--- config.mk ---
export PLATFORM = ihp-sg13g2
export DESIGN_NAME = sap_ctrl_seq
export DESIGN_NICKNAME = d
export VERILOG_FILES = /design/src/rtl/sap_ctrl_seq.sv
export SDC_FILE = /design/constraint.sdc
export NUM_CORES = 1
export LEC_CHECK = 0
export BUFFER_PORTS_ARGS = -buffer_cell sg13g2_buf_1
export CORE_AREA = 18 18 81 84
export CTS_CLUSTER_DIAMETER = 30
export DETAILED_ROUTE_END_ITERATION = 16
export DIE_AREA = 0 0 99 102
export PLACE_DENSITY = 0.47
export SYNTH_ARGS = -nofsm -noshare
export SYNTH_HDL_FRONTEND = slang
export SYNTH_SLANG_ARGS = --single-unit
--- constraint.sdc ---
create_clock -name clk -period 1.1 [get_ports clk]
set_clock_uncertainty 0.2 [all_clocks]
set_input_delay 0.055 -clock clk [delete_from_list [all_inputs] [get_ports clk]]
set_output_delay 0.055 -clock clk [all_outputs]
set_load 0.03 [all_outputs]
--- src/rtl/sap_ctrl_seq.sv ---
// Control sequencer for the 8-bit bus computer: T-state counter, opcode decode, control word.
// Optional SAP_CTRL_STEP_EN adds a single-step input that gates advance and load strobes.
module sap_ctrl_seq #(
    parameter int WIDTH     = 8,
    parameter bit EARLY_END = 1'b1
) (
    input  logic             clk,
    input  logic             rst,
    input  logic [WIDTH-1:0] instr,
    input  logic             flag_c,
    input  logic             flag_z,
`ifdef SAP_CTRL_STEP_EN
    input  logic             step,
`endif
    output logic [2:0]       tstate,
    output logic             hlt,
    output logic             mi,
    output logic             ri,
    output logic             ro,
    output logic             ii,
    output logic             io,
    output logic             ai,
    output logic             ao,
    output logic             eo,
    output logic             su,
    output logic             bi,
    output logic             oi,
    output logic             fi,
    output logic             ce,
    output logic             co,
    output logic             j
);

    typedef enum logic [2:0] {
        T0 = 3'd0,
        T1 = 3'd1,
        T2 = 3'd2,
        T3 = 3'd3,
        T4 = 3'd4
    } tstate_t;

    localparam logic [3:0] OP_NOP = 4'd0;
    localparam logic [3:0] OP_LDA = 4'd1;
    localparam logic [3:0] OP_ADD = 4'd2;
    localparam logic [3:0] OP_SUB = 4'd3;
    localparam logic [3:0] OP_STA = 4'd4;
    localparam logic [3:0] OP_LDI = 4'd5;
    localparam logic [3:0] OP_JMP = 4'd6;
    localparam logic [3:0] OP_JC  = 4'd7;
    localparam logic [3:0] OP_JZ  = 4'd8;
    localparam logic [3:0] OP_OUT = 4'd14;
    localparam logic [3:0] OP_HLT = 4'd15;

    tstate_t    state, state_nxt;
    logic       halted, halted_nxt;
    logic       adv;
    logic       last;
    logic [3:0] opcode;
    logic       mi_u, ri_u, ii_u, ai_u, bi_u, oi_u, fi_u, ce_u, j_u;
    logic       unused_operand;

    assign opcode         = instr[WIDTH-1:WIDTH-4];
    assign unused_operand = ^instr[WIDTH-5:0];

`ifdef SAP_CTRL_STEP_EN
    assign adv = step;
`else
    assign adv = 1'b1;
`endif

    always_ff @(posedge clk or posedge rst) begin
        if (rst) begin
            state  <= T0;
            halted <= 1'b0;
        end else if (adv) begin
            state  <= state_nxt;
            halted <= halted_nxt;
        end
    end

    always_comb begin
        hlt  = 1'b0;
        ro   = 1'b0;
        io   = 1'b0;
        ao   = 1'b0;
        eo   = 1'b0;
        su   = 1'b0;
        co   = 1'b0;
        mi_u = 1'b0;
        ri_u = 1'b0;
        ii_u = 1'b0;
        ai_u = 1'b0;
        bi_u = 1'b0;
        oi_u = 1'b0;
        fi_u = 1'b0;
        ce_u = 1'b0;
        j_u  = 1'b0;
        last = 1'b0;
        if (halted) begin
            hlt = 1'b1;
        end else begin
            unique case (state)
                T0: begin co = 1'b1; mi_u = 1'b1; end
                T1: begin ro = 1'b1; ii_u = 1'b1; ce_u = 1'b1; end
                T2: begin
                    last = 1'b1;
                    case (opcode)
                        OP_LDA, OP_ADD, OP_SUB, OP_STA: begin
                            io = 1'b1; mi_u = 1'b1; last = 1'b0;
                        end
                        OP_LDI: begin io = 1'b1; ai_u = 1'b1; end
                        OP_JMP: begin io = 1'b1; j_u = 1'b1; end
                        OP_JC:  if (flag_c) begin io = 1'b1; j_u = 1'b1; end
                        OP_JZ:  if (flag_z) begin io = 1'b1; j_u = 1'b1; end
                        OP_OUT: begin ao = 1'b1; oi_u = 1'b1; end
                        OP_HLT: hlt = 1'b1;
                        default: ;
                    endcase
                end
                T3: begin
                    case (opcode)
                        OP_LDA: begin ro = 1'b1; ai_u = 1'b1; last = 1'b1; end
                        OP_ADD, OP_SUB: begin ro = 1'b1; bi_u = 1'b1; end
                        OP_STA: begin ao = 1'b1; ri_u = 1'b1; last = 1'b1; end
                        default: ;
                    endcase
                end
                T4: begin
                    last = 1'b1;
                    if (opcode == OP_ADD || opcode == OP_SUB) begin
                        eo = 1'b1; ai_u = 1'b1; fi_u = 1'b1;
                        su = (opcode == OP_SUB);
                    end
                end
                default: ;
            endcase
        end
    end

    // HLT holds tstate at T2 rather than taking its early-end wrap to T0.
    always_comb begin
        state_nxt  = state;
        halted_nxt = halted;
        if (!halted) begin
            if (state == T2 && opcode == OP_HLT) begin
                halted_nxt = 1'b1;
            end else if (state == T4 || (EARLY_END && last)) begin
                state_nxt = T0;
            end else begin
                state_nxt = tstate_t'(state + 3'd1);
            end
        end
    end

    assign tstate = state;
    assign mi     = mi_u & adv;
    assign ri     = ri_u & adv;
    assign ii     = ii_u & adv;
    assign ai     = ai_u & adv;
    assign bi     = bi_u & adv;
    assign oi     = oi_u & adv;
    assign fi     = fi_u & adv;
    assign ce     = ce_u & adv;
    assign j      = j_u & adv;

endmodule

==> results of run 1 <==
timing repair:
item                                    CTS  global route
pin swaps                                10             6
endpoints found under the setup margin   19            20
gates resized for setup                  38             8
setup buffers                             8             3
cell type report:
class,count,area share [%]
Clock buffer,3,1.777
Sequential cell,4,13.27
Timing Repair Buffer,60,39.93
Inverter,4,1.540
Multi-Input combinational cell,60,43.48
kinds of logic after synthesis:
family | synth area share (%)
XOR/XNOR | 1.636
multiplexers | 2.045
flip-flops | 22.09
AND/OR/NAND/NOR | 51.54
AO/OA/AOI/OAI | 13.29
buffers and inverters | 9.408
synth_stat cells (all sizes together):
master / count
or3: 1
dfrbpq: 4
or2: 7
a21oi: 3
a22oi: 2
nand3b: 2
nor2b: 1
nor4: 7
o21ai: 6
nor2: 7
a221oi: 1
nand3: 2
nand2: 8
nor3: 4
and4: 1
inv: 4
mux2: 1
buf: 5
xor2: 1
and2: 2
nand2b: 4
power by group through the flow:
stage                     clock network (uW)  registers [uW]  logic [uW]
after floorplan                            0             428         409
after global placement                     0             344         748
after detailed placement                   0             344         756
after CTS                               95.6             342         933
after global routing                     109             347        1030
final                                   93.6             340         941
state kept, by name (all words and copies together) (netlist names):
signal and cells:
tstate 3, halted 1
worst min-delay path by stage:
stage / start / end / slack [ps] / cells past startpoint
after floorplan: instr[4] / oi / -40 / 1
after global placement: rst / tstate[0]$_DFFE_PP0P_ / 150 / 2
after detailed placement: rst / tstate[2]$_DFFE_PP0P_ / 150 / 2
after CTS: rst / tstate[1]$_DFFE_PP0P_ / 10 / 2
after global routing: rst / tstate[2]$_DFFE_PP0P_ / 30 / 2
final: rst / tstate[1]$_DFFE_PP0P_ / 10 / 2
layer usage:
layer   vias up  part of all wire [%]  GRT usage (%)
Metal5        -                     0              0
Metal4        0                   1.7              0
Metal3        9                    44          6.392
Metal2      286                    55          9.732
Metal1      376                     -              -
through the flow:
stage / power (uW) / utilization [%] / std cells
after floorplan: 837.4 / - / 73
after global placement: 1092 / 30.95 / 120
final: 1375 / 38.19 / 131
after detailed placement: 1099 / 30.95 / 120
after global routing: 1484 / 38.19 / 131
after CTS: 1371 / 37.15 / 129
critical path: cells and delay by family, from the launching register on:
kind | cells | cell delay [ps]
AND/OR/NAND/NOR | 4 | 450
flip-flops | 1 | 180
buffers and inverters | 2 | 160
multiplexers | 1 | 120
==> out/metrics.cfg, run 1 <==
[power_and_ir_drop]
p_int_uw=797.4
p_switching_uw=577.3
power.share.clock_pct=6.8
p_per_area_nw_per_um2=897.8
switching_share_pct=41.99
p_seq_share_pct=24.7
peakVddDrop_v=0.007259
p_leak_uw=0.1637
combPwrFrac_pct=68.4

[clocking]
cts_inserted_buffers=3
cts-root-buf=buf_2
clk_latency_ps=140
htreeDepth=1
clock-sinks=4
cts_buffer_depth=2
holdBufCountCts=0
path_clk_slew_ps=30
cts_tree=done

[timing]
worst_slew_pin_slew_ps=244.1
setup_ws_ps=-204.1
whs_ps=11.73
min_period_ps=1304
finalHoldViolations=0
slew-limit-headroom_pct=90.26
setup_tns_ps=-1750
period_share_pct=118.6
setup_viol_count_final=19
drv_fanout=0
fmax_mhz=766.8
rsz0062_at_grt=true
drv_slew=0

[setup_path]
worstSetupStartpoint=halted$_DFF_PP0_
worstReg2RegEnd=tstate[2]$_DFFE_PP0P_
startpoint_type=register
crit_required_ps=840
critPathCaptureType=primary output
path_cells=nand2b_2 > buf_2 > or2_2 > mux2_1 > nor4_2 > or2_2 > buf_8
arrival_ps=1050
path_common_cell=or2_2
rr_startpoint=halted$_DFF_PP0_
setup.worst_path.end=ai
worst-r2r-cell-count=8
rrSetupSlack_ps=-120
critPathSlowestCell=dfrbpq_2
max_stage_delay_ps=180
crit_type=reg -> out
path_max_fanout=2

[synth]
ys_top_cells_by_area=dfrbpq_1 22%, nand2_1 6.5%, nor4_1 6.1%
synthDistinctLibCells=28
synth_warnings=1
synth_top_area_share_pct=22.09
avgSynthCellArea_um2=12.15
synthCells=73
synth_area_um2=887.2
syn_nets=85
yosys_register_bits=4
synth_seq_area_share_pct=22.09
yosysTopAreaCell=dfrbpq_1

[flow_run]
cap_violations=0

[placement]
port-buffer-count=26
gp_congestion=0.5089
dp_hpwl_mm=2.266
pre_cts_slack_ps=-122.1
placed_area_um2=1241

[routing]
drt.antenna.violating_nets=0
vias=671
metal2Wirelength_mm=1.475
dr_wl_metal3_mm=1.177
remaining_drc_errors=0
drt_iter0_drc=28
routed_wl_mm=2.698
metal4_length_um=46
firstDrtPassIters=4
wire_per_inst_um=20.60
viasPerCell=5.122

[grt]
grt_antenna_before_repair=0
track_usage_pct=3.953
grt_pass1_vias=720
grt_pass1_wl_mm=4.471
grt_max_degree=9
overflow=0

[run_status]
status=complete, but fails checks
violations=setup timing

[layout]
final_cell_mix=35 x buf_1, 19 x buf_2, 9 x buf_8
fin_area_um2=1531
layout_commonest_cell=buf_1
syn_to_final_growth_pct=72.60
regArea_um2=203.2
multiInputGateArea_um2=665.9
diodes=0
drive_gt1_share_pct=38.93
nets=145
fillers=277

[floorplan]
die_h_um=102
die_area_um2=10100
core-area_um2=4010
n_tap_cell=0
initial_core_util_pct=22.13
die_w_um=99
rows=17
io-pin-count=31

[min_path]
hold_path.class=in -> async

No activity file was read; power rests on OpenSTA's default activity.
==> run 2: changes to the inputs <==
Settings changed: ABC_CLOCK_PERIOD_IN_PS from default to 1200, PLACE_DENSITY 0.47 to 0.45, SKIP_CTS_REPAIR_TIMING from default to 1.
Clock period 1.1 ns to 1.2 ns, I/O delays scaled along.
==> out/metrics.cfg, run 2 (synthesized netlist as in run 1, its figures left out) <==
[run_status]
status=complete, but fails checks  ; unchanged
violations=setup timing  ; unchanged

[routing]
top_layer=Metal4  ; unchanged
wire_per_inst_um=21.31  ; was 20.60 um
metal4_length_um=13  ; was 46 um
dr_wl_metal3_mm=1.118  ; was 1.177 mm
metal2Wirelength_mm=1.447  ; was 1.475 mm
drt.antenna.violating_nets=0  ; unchanged
viasPerCell=5.339  ; was 5.122
remaining_drc_errors=0  ; unchanged
vias=646  ; was 671
routed_wl_mm=2.579  ; was 2.698 mm
drt_iter0_drc=35  ; was 28
firstDrtPassIters=4  ; unchanged

[setup_path]
max_stage_delay_ps=190  ; was 180 ps
crit_required_ps=940  ; was 840 ps
critPathCaptureType=primary output  ; unchanged
critPathSlowestCell=or3_2  ; was dfrbpq_2
worst-r2r-cell-count=6  ; was 8
path_cells=nand2b_2 > or3_2 > mux2_1 > nor4_2 > or2_2 > buf_8  ; was nand2b_2 > buf_2 > or2_2 > mux2_1 > nor4_2 > or2_2 > buf_8
path_max_fanout=4  ; was 2
arrival_ps=1030  ; was 1050 ps
worstSetupPathDepth=6  ; was 7
worst-path-buf-inv=1  ; was 2
startpoint_type=register  ; unchanged
crit_type=reg -> out  ; unchanged
cp_top_family=simple AND/OR/NAND/NOR gates  ; unchanged

[min_path]
hold_depth=2
hold_path.class=reg -> reg  ; was in -> async

[layout]
final_cell_mix=31 x buf_1, 11 x buf_2, 7 x nand2_1  ; was 35 x buf_1, 19 x buf_2, 9 x buf_8
fillers=290  ; was 277
drive_gt1_share_pct=35.54  ; was 38.93%
syn_to_final_growth_pct=61.35  ; was 72.60%
layout_commonest_cell=buf_1  ; unchanged
nets=135  ; was 145
diodes=0  ; unchanged
fin_area_um2=1432  ; was 1531 um2
largest_reg_flops=3  ; unchanged
fin_cells=121  ; was 131

[timing]
period_share_pct=107.7
rsz0062_at_grt=true  ; unchanged
worst_slew_pin_slew_ps=221.9  ; was 244.1 ps
min_period_ps=1292
fmax_mhz=773.8
whs_ps=120.8  ; was 11.73 ps
setup_viol_count_final=6  ; was 19
slew-limit-headroom_pct=91.15  ; was 90.26%
setup_ws_ps=-92.26  ; was -204.1 ps
drv_fanout=0  ; unchanged
drv_slew=0  ; unchanged
finalHoldViolations=0  ; unchanged

[clocking]
cts_buffer_depth=2  ; unchanged
cts_tree=done  ; unchanged
path_clk_slew_ps=30  ; about the same
clk_latency_ps=140  ; about the same
cts_inserted_buffers=3  ; unchanged
htreeDepth=1  ; unchanged
clock-sinks=4  ; unchanged
cts-root-buf=buf_2  ; unchanged

[floorplan]
core-area_um2=4010  ; unchanged
rows=17  ; unchanged
io-pin-count=31  ; unchanged
n_tap_cell=0  ; unchanged
die_w_um=99  ; unchanged
die_area_um2=10100  ; unchanged
die_h_um=102  ; unchanged
initial_core_util_pct=22.13  ; unchanged

[placement]
gp_congestion=0.4903  ; was 0.5089
placed_area_um2=1159  ; was 1241 um2
port-buffer-count=26  ; unchanged
dp_cells=109  ; was 120
dp_hpwl_mm=2.082  ; was 2.266 mm

[power_and_ir_drop]
power_uw=1205  ; was 1375 uW
peakVddDrop_v=0.004246  ; was 0.007259 V
p_leak_uw=0.1662  ; was 0.1637 uW
p_per_area_nw_per_um2=841.6  ; was 897.8 nW/um2

[grt]
grt_pass1_vias=659  ; was 720
track_usage_pct=3.546  ; was 3.953%
grt_max_degree=9  ; unchanged
grt_antenna_before_repair=0  ; unchanged
overflow=0  ; unchanged
grt_pass1_wl_mm=4.017  ; was 4.471 mm

[flow_run]
cap_violations=0  ; unchanged

-- run 2: changes by cell type in the layout (fill, tap and decap cells not counted), sizes merged --
cell         previous run  this run
buf                    63        52
dlygate4sd3             0         1
-- run 2: power breakdown --
part,total (uW),switching (uW),internal (uW)
clock,86.6,37.6,48.8
sequential,320,33.3,287
combinational,798,447,352
-- run 2: metrics by stage --
step	setup WS [ps]	util, %	setup TNS [ps]
after floorplan	-128.7	-	-167.8
after global placement	-19.06	28.91	-19.06
after detailed placement	-19.24	28.91	-19.24
after CTS	-178.7	29.59	-849.2
after global routing	-177.0	35.70	-1516
final	-92.26	35.70	-338.2
-- run 2: area by class of cell --
class	instances	area [um2]	area share [%]
inverters	4	21.77	1.521
flip-flops and latches	4	203.2	14.20
clock buffers	3	27.22	1.901
multi-input cells	60	665.9	46.51
repair buffers	50	513.5	35.87
-- run 2: tightest hold or removal path: stages (launching register included) --
cell and delay [ps]:
dfrbpq_2 210, nand2_1 40, o21ai_1 40
-- run 2: per-layer routing --
metal	up-vias	GRT usage [%]
Metal1	354	-
Metal2	288	8.839
Metal3	4	5.648
Metal4	0	0
Metal5	-	0
-- run 2: path summary, 6_finish.rpt --
| path | start | to | slack [ps] |
|---|---|---|---|
| setup / recovery | halted$_DFF_PP0_ | ai | -90 |
| hold / removal | tstate[0]$_DFFE_PP0P_ | tstate[0]$_DFFE_PP0P_ | 120 |
| setup reg to reg | tstate[0]$_DFFE_PP0P_ | tstate[2]$_DFFE_PP0P_ | 30 |
| hold reg to reg | tstate[0]$_DFFE_PP0P_ | tstate[0]$_DFFE_PP0P_ | 120 |
| max in group asynchronous | rst | tstate[2]$_DFFE_PP0P_ | 400 |
| min in group asynchronous | rst | tstate[0]$_DFFE_PP0P_ | 380 |
==> run 3: changes to the inputs <==
Settings changed: BUFFER_PORTS_ARGS -buffer_cell sg13g2_buf_1 to -buffer_cell sg13g2_buf_2, CAP_MARGIN from default to 20.
==> out/metrics.cfg, run 3 (synthesized netlist as in run 1, its figures left out) <==
[run_status]
status=complete, but fails checks  ; unchanged
violations=setup timing  ; unchanged

[timing]
min_period_ps=1283  ; was 1292 ps
fmax_mhz=779.4  ; was 773.8 MHz
setup_ws_ps=-83.03  ; was -92.26 ps
drv_fanout=0  ; unchanged
setup_tns_ps=-351.5  ; was -338.2 ps
period_share_pct=106.9  ; was 107.7%
slew-limit-headroom_pct=90.99  ; was 91.15%
drv_slew=0  ; unchanged
worst_slew_pin_slew_ps=225.9  ; was 221.9 ps
setup_viol_count_final=6  ; unchanged
finalHoldViolations=0  ; unchanged
rsz0062_at_grt=true  ; unchanged

[setup_path]
max_stage_delay_ps=200  ; was 190 ps
crit_type=reg -> out  ; unchanged
path_max_fanout=4  ; unchanged
critPathCaptureType=primary output  ; unchanged
path_common_cell=or2_2
crit_required_ps=940  ; about the same
worst-path-buf-inv=1  ; unchanged
cp_top_family=simple AND/OR/NAND/NOR gates  ; unchanged
startpoint_type=register  ; unchanged
path_cells=nand2b_2 > or2_2 > mux2_1 > nor4_2 > or2_2 > buf_8  ; was nand2b_2 > or3_2 > mux2_1 > nor4_2 > or2_2 > buf_8
critPathSlowestCell=dfrbpq_2  ; was or3_2
arrival_ps=1020  ; was 1030 ps

[grt]
grt_max_degree=9  ; unchanged
grt_antenna_before_repair=0  ; unchanged
track_usage_pct=3.358  ; was 3.546%
grt_pass1_wl_mm=3.765  ; was 4.017 mm
grt_pass1_vias=626  ; was 659
overflow=0  ; unchanged

[power_and_ir_drop]
combPwrFrac_pct=64.6  ; was 66.2%
peakVddDrop_v=0.003132  ; was 0.004246 V
p_seq_share_pct=28.4  ; was 26.6%
p_switching_uw=490.5  ; was 517.5 uW
power.share.clock_pct=7.0  ; was 7.2%
p_per_area_nw_per_um2=817.8  ; was 841.6 nW/um2
p_int_uw=663.8  ; was 687.2 uW
switching_share_pct=42.49  ; was 42.95%
p_leak_uw=0.1663  ; was 0.1662 uW

[floorplan]
die_w_um=99  ; unchanged
die_h_um=102  ; unchanged
initial_core_util_pct=22.13  ; unchanged
core-area_um2=4010  ; unchanged
rows=17  ; unchanged
n_tap_cell=0  ; unchanged
io-pin-count=31  ; unchanged
die_area_um2=10100  ; unchanged

[clocking]
cts_buffer_depth=2  ; unchanged
path_clk_slew_ps=30  ; about the same
cts_tree=done  ; unchanged
clk_latency_ps=130  ; was 140 ps
cts_inserted_buffers=3  ; unchanged
htreeDepth=1  ; unchanged
clock-sinks=4  ; unchanged
cts-root-buf=buf_2  ; unchanged

[layout]
layout_commonest_cell=buf_2  ; was buf_1
drive_gt1_share_pct=45.30  ; was 35.54%
multiInputGateArea_um2=655.0  ; was 665.9 um2
regArea_um2=203.2  ; unchanged
nets=131  ; was 135
syn_to_final_growth_pct=59.10  ; was 61.35%
fillers=293  ; was 290
final_cell_mix=24 x buf_2, 16 x buf_1, 7 x nand2_1, 7 x buf_8  ; was 31 x buf_1, 11 x buf_2, 7 x nand2_1
largest_reg_flops=3  ; unchanged
diodes=0  ; unchanged

[min_path]
hold_path.class=in -> reg  ; was reg -> reg

[routing]
routed_wl_mm=2.525  ; was 2.579 mm
drt.antenna.violating_nets=0  ; unchanged
top_layer=Metal4  ; unchanged
metal4_length_um=6  ; was 13 um
metal2Wirelength_mm=1.361  ; was 1.447 mm
dr_wl_metal3_mm=1.157  ; was 1.118 mm
wire_per_inst_um=21.58  ; was 21.31 um
remaining_drc_errors=0  ; unchanged
drt_iter0_drc=22  ; was 35
firstDrtPassIters=4  ; unchanged
vias=622  ; was 646
viasPerCell=5.316  ; was 5.339

[placement]
port-buffer-count=26  ; unchanged
pre_cts_slack_ps=11.09  ; was -19.24 ps
dp_hpwl_mm=1.992  ; was 2.082 mm
gp_congestion=0.4923  ; was 0.4903

[flow_run]
cap_violations=0  ; unchanged

-- run 3: cell count changes in the layout (fill, tap and decap cells not counted), sizes merged --
cell	previous run	this run
buf	52	48
-- run 3: final cells by class --
cell class / count / area share, %
clock buffers: 3 / 1.928
inverters: 4 / 1.671
multi-input cells: 60 / 46.40
flip-flops and latches: 4 / 14.40
repair buffers: 46 / 35.60
-- run 3: power by group through the flow --
stage          clock (uW)  combinational [uW]  sequential, uW
5_1_grt              94.4                 817             334
4_1_cts              82.4                 677             323
2_1_floorplan           0                 374             393
3_3_place_gp            0                 674             324
6_report             80.7                 746             328
3_5_place_dp            0                 680             321
-- run 3: layer usage --
layer   vias to the layer above  global-route usage [%]
Metal5                        -                       0
Metal4                        0                       0
Metal3                        2                   5.314
Metal2                      272                   8.416
Metal1                      348                       -
-- run 3: path summary, 6_finish.rpt --
| check | slack [ps] | depth (start not counted) | end | from |
|---|---|---|---|---|
| max | -80 | 6 | ai | tstate[2]$_DFFE_PP0P_ |
| min | 90 | 4 | halted$_DFF_PP0_ | instr[5] |
| max reg2reg | 40 | 6 | tstate[0]$_DFFE_PP0P_ | halted$_DFF_PP0_ |
| min reg2reg | 200 | 3 | tstate[0]$_DFFE_PP0P_ | tstate[0]$_DFFE_PP0P_ |
| max in group asynchronous | 410 | 3 | halted$_DFF_PP0_ | rst |
| min in group asynchronous | 370 | 3 | tstate[2]$_DFFE_PP0P_ | rst |
-- run 3: per-stage QoR --
step	cells	cell area, um2	hold slack (ps)	util [%]	total power (uW)
3_3_place_gp	106	1185	135.1	29.55	998.0
2_1_floorplan	73	923.5	-26.05	-	767.1
5_1_grt	117	1412	99.38	35.20	1245
3_5_place_dp	106	1185	137.1	29.55	1001
6_report	117	1412	94.61	35.20	1154
4_1_cts	109	1212	-3.361	30.23	1083
-- run 3: worst register-to-register path, stage delays in order (launching register included) --
cell	delay, ps
dfrbpq_2	180
nand2b_2	110
buf_1	90
nor2_2	70
and4_2	200
nand3b_1	120
o21ai_1	70
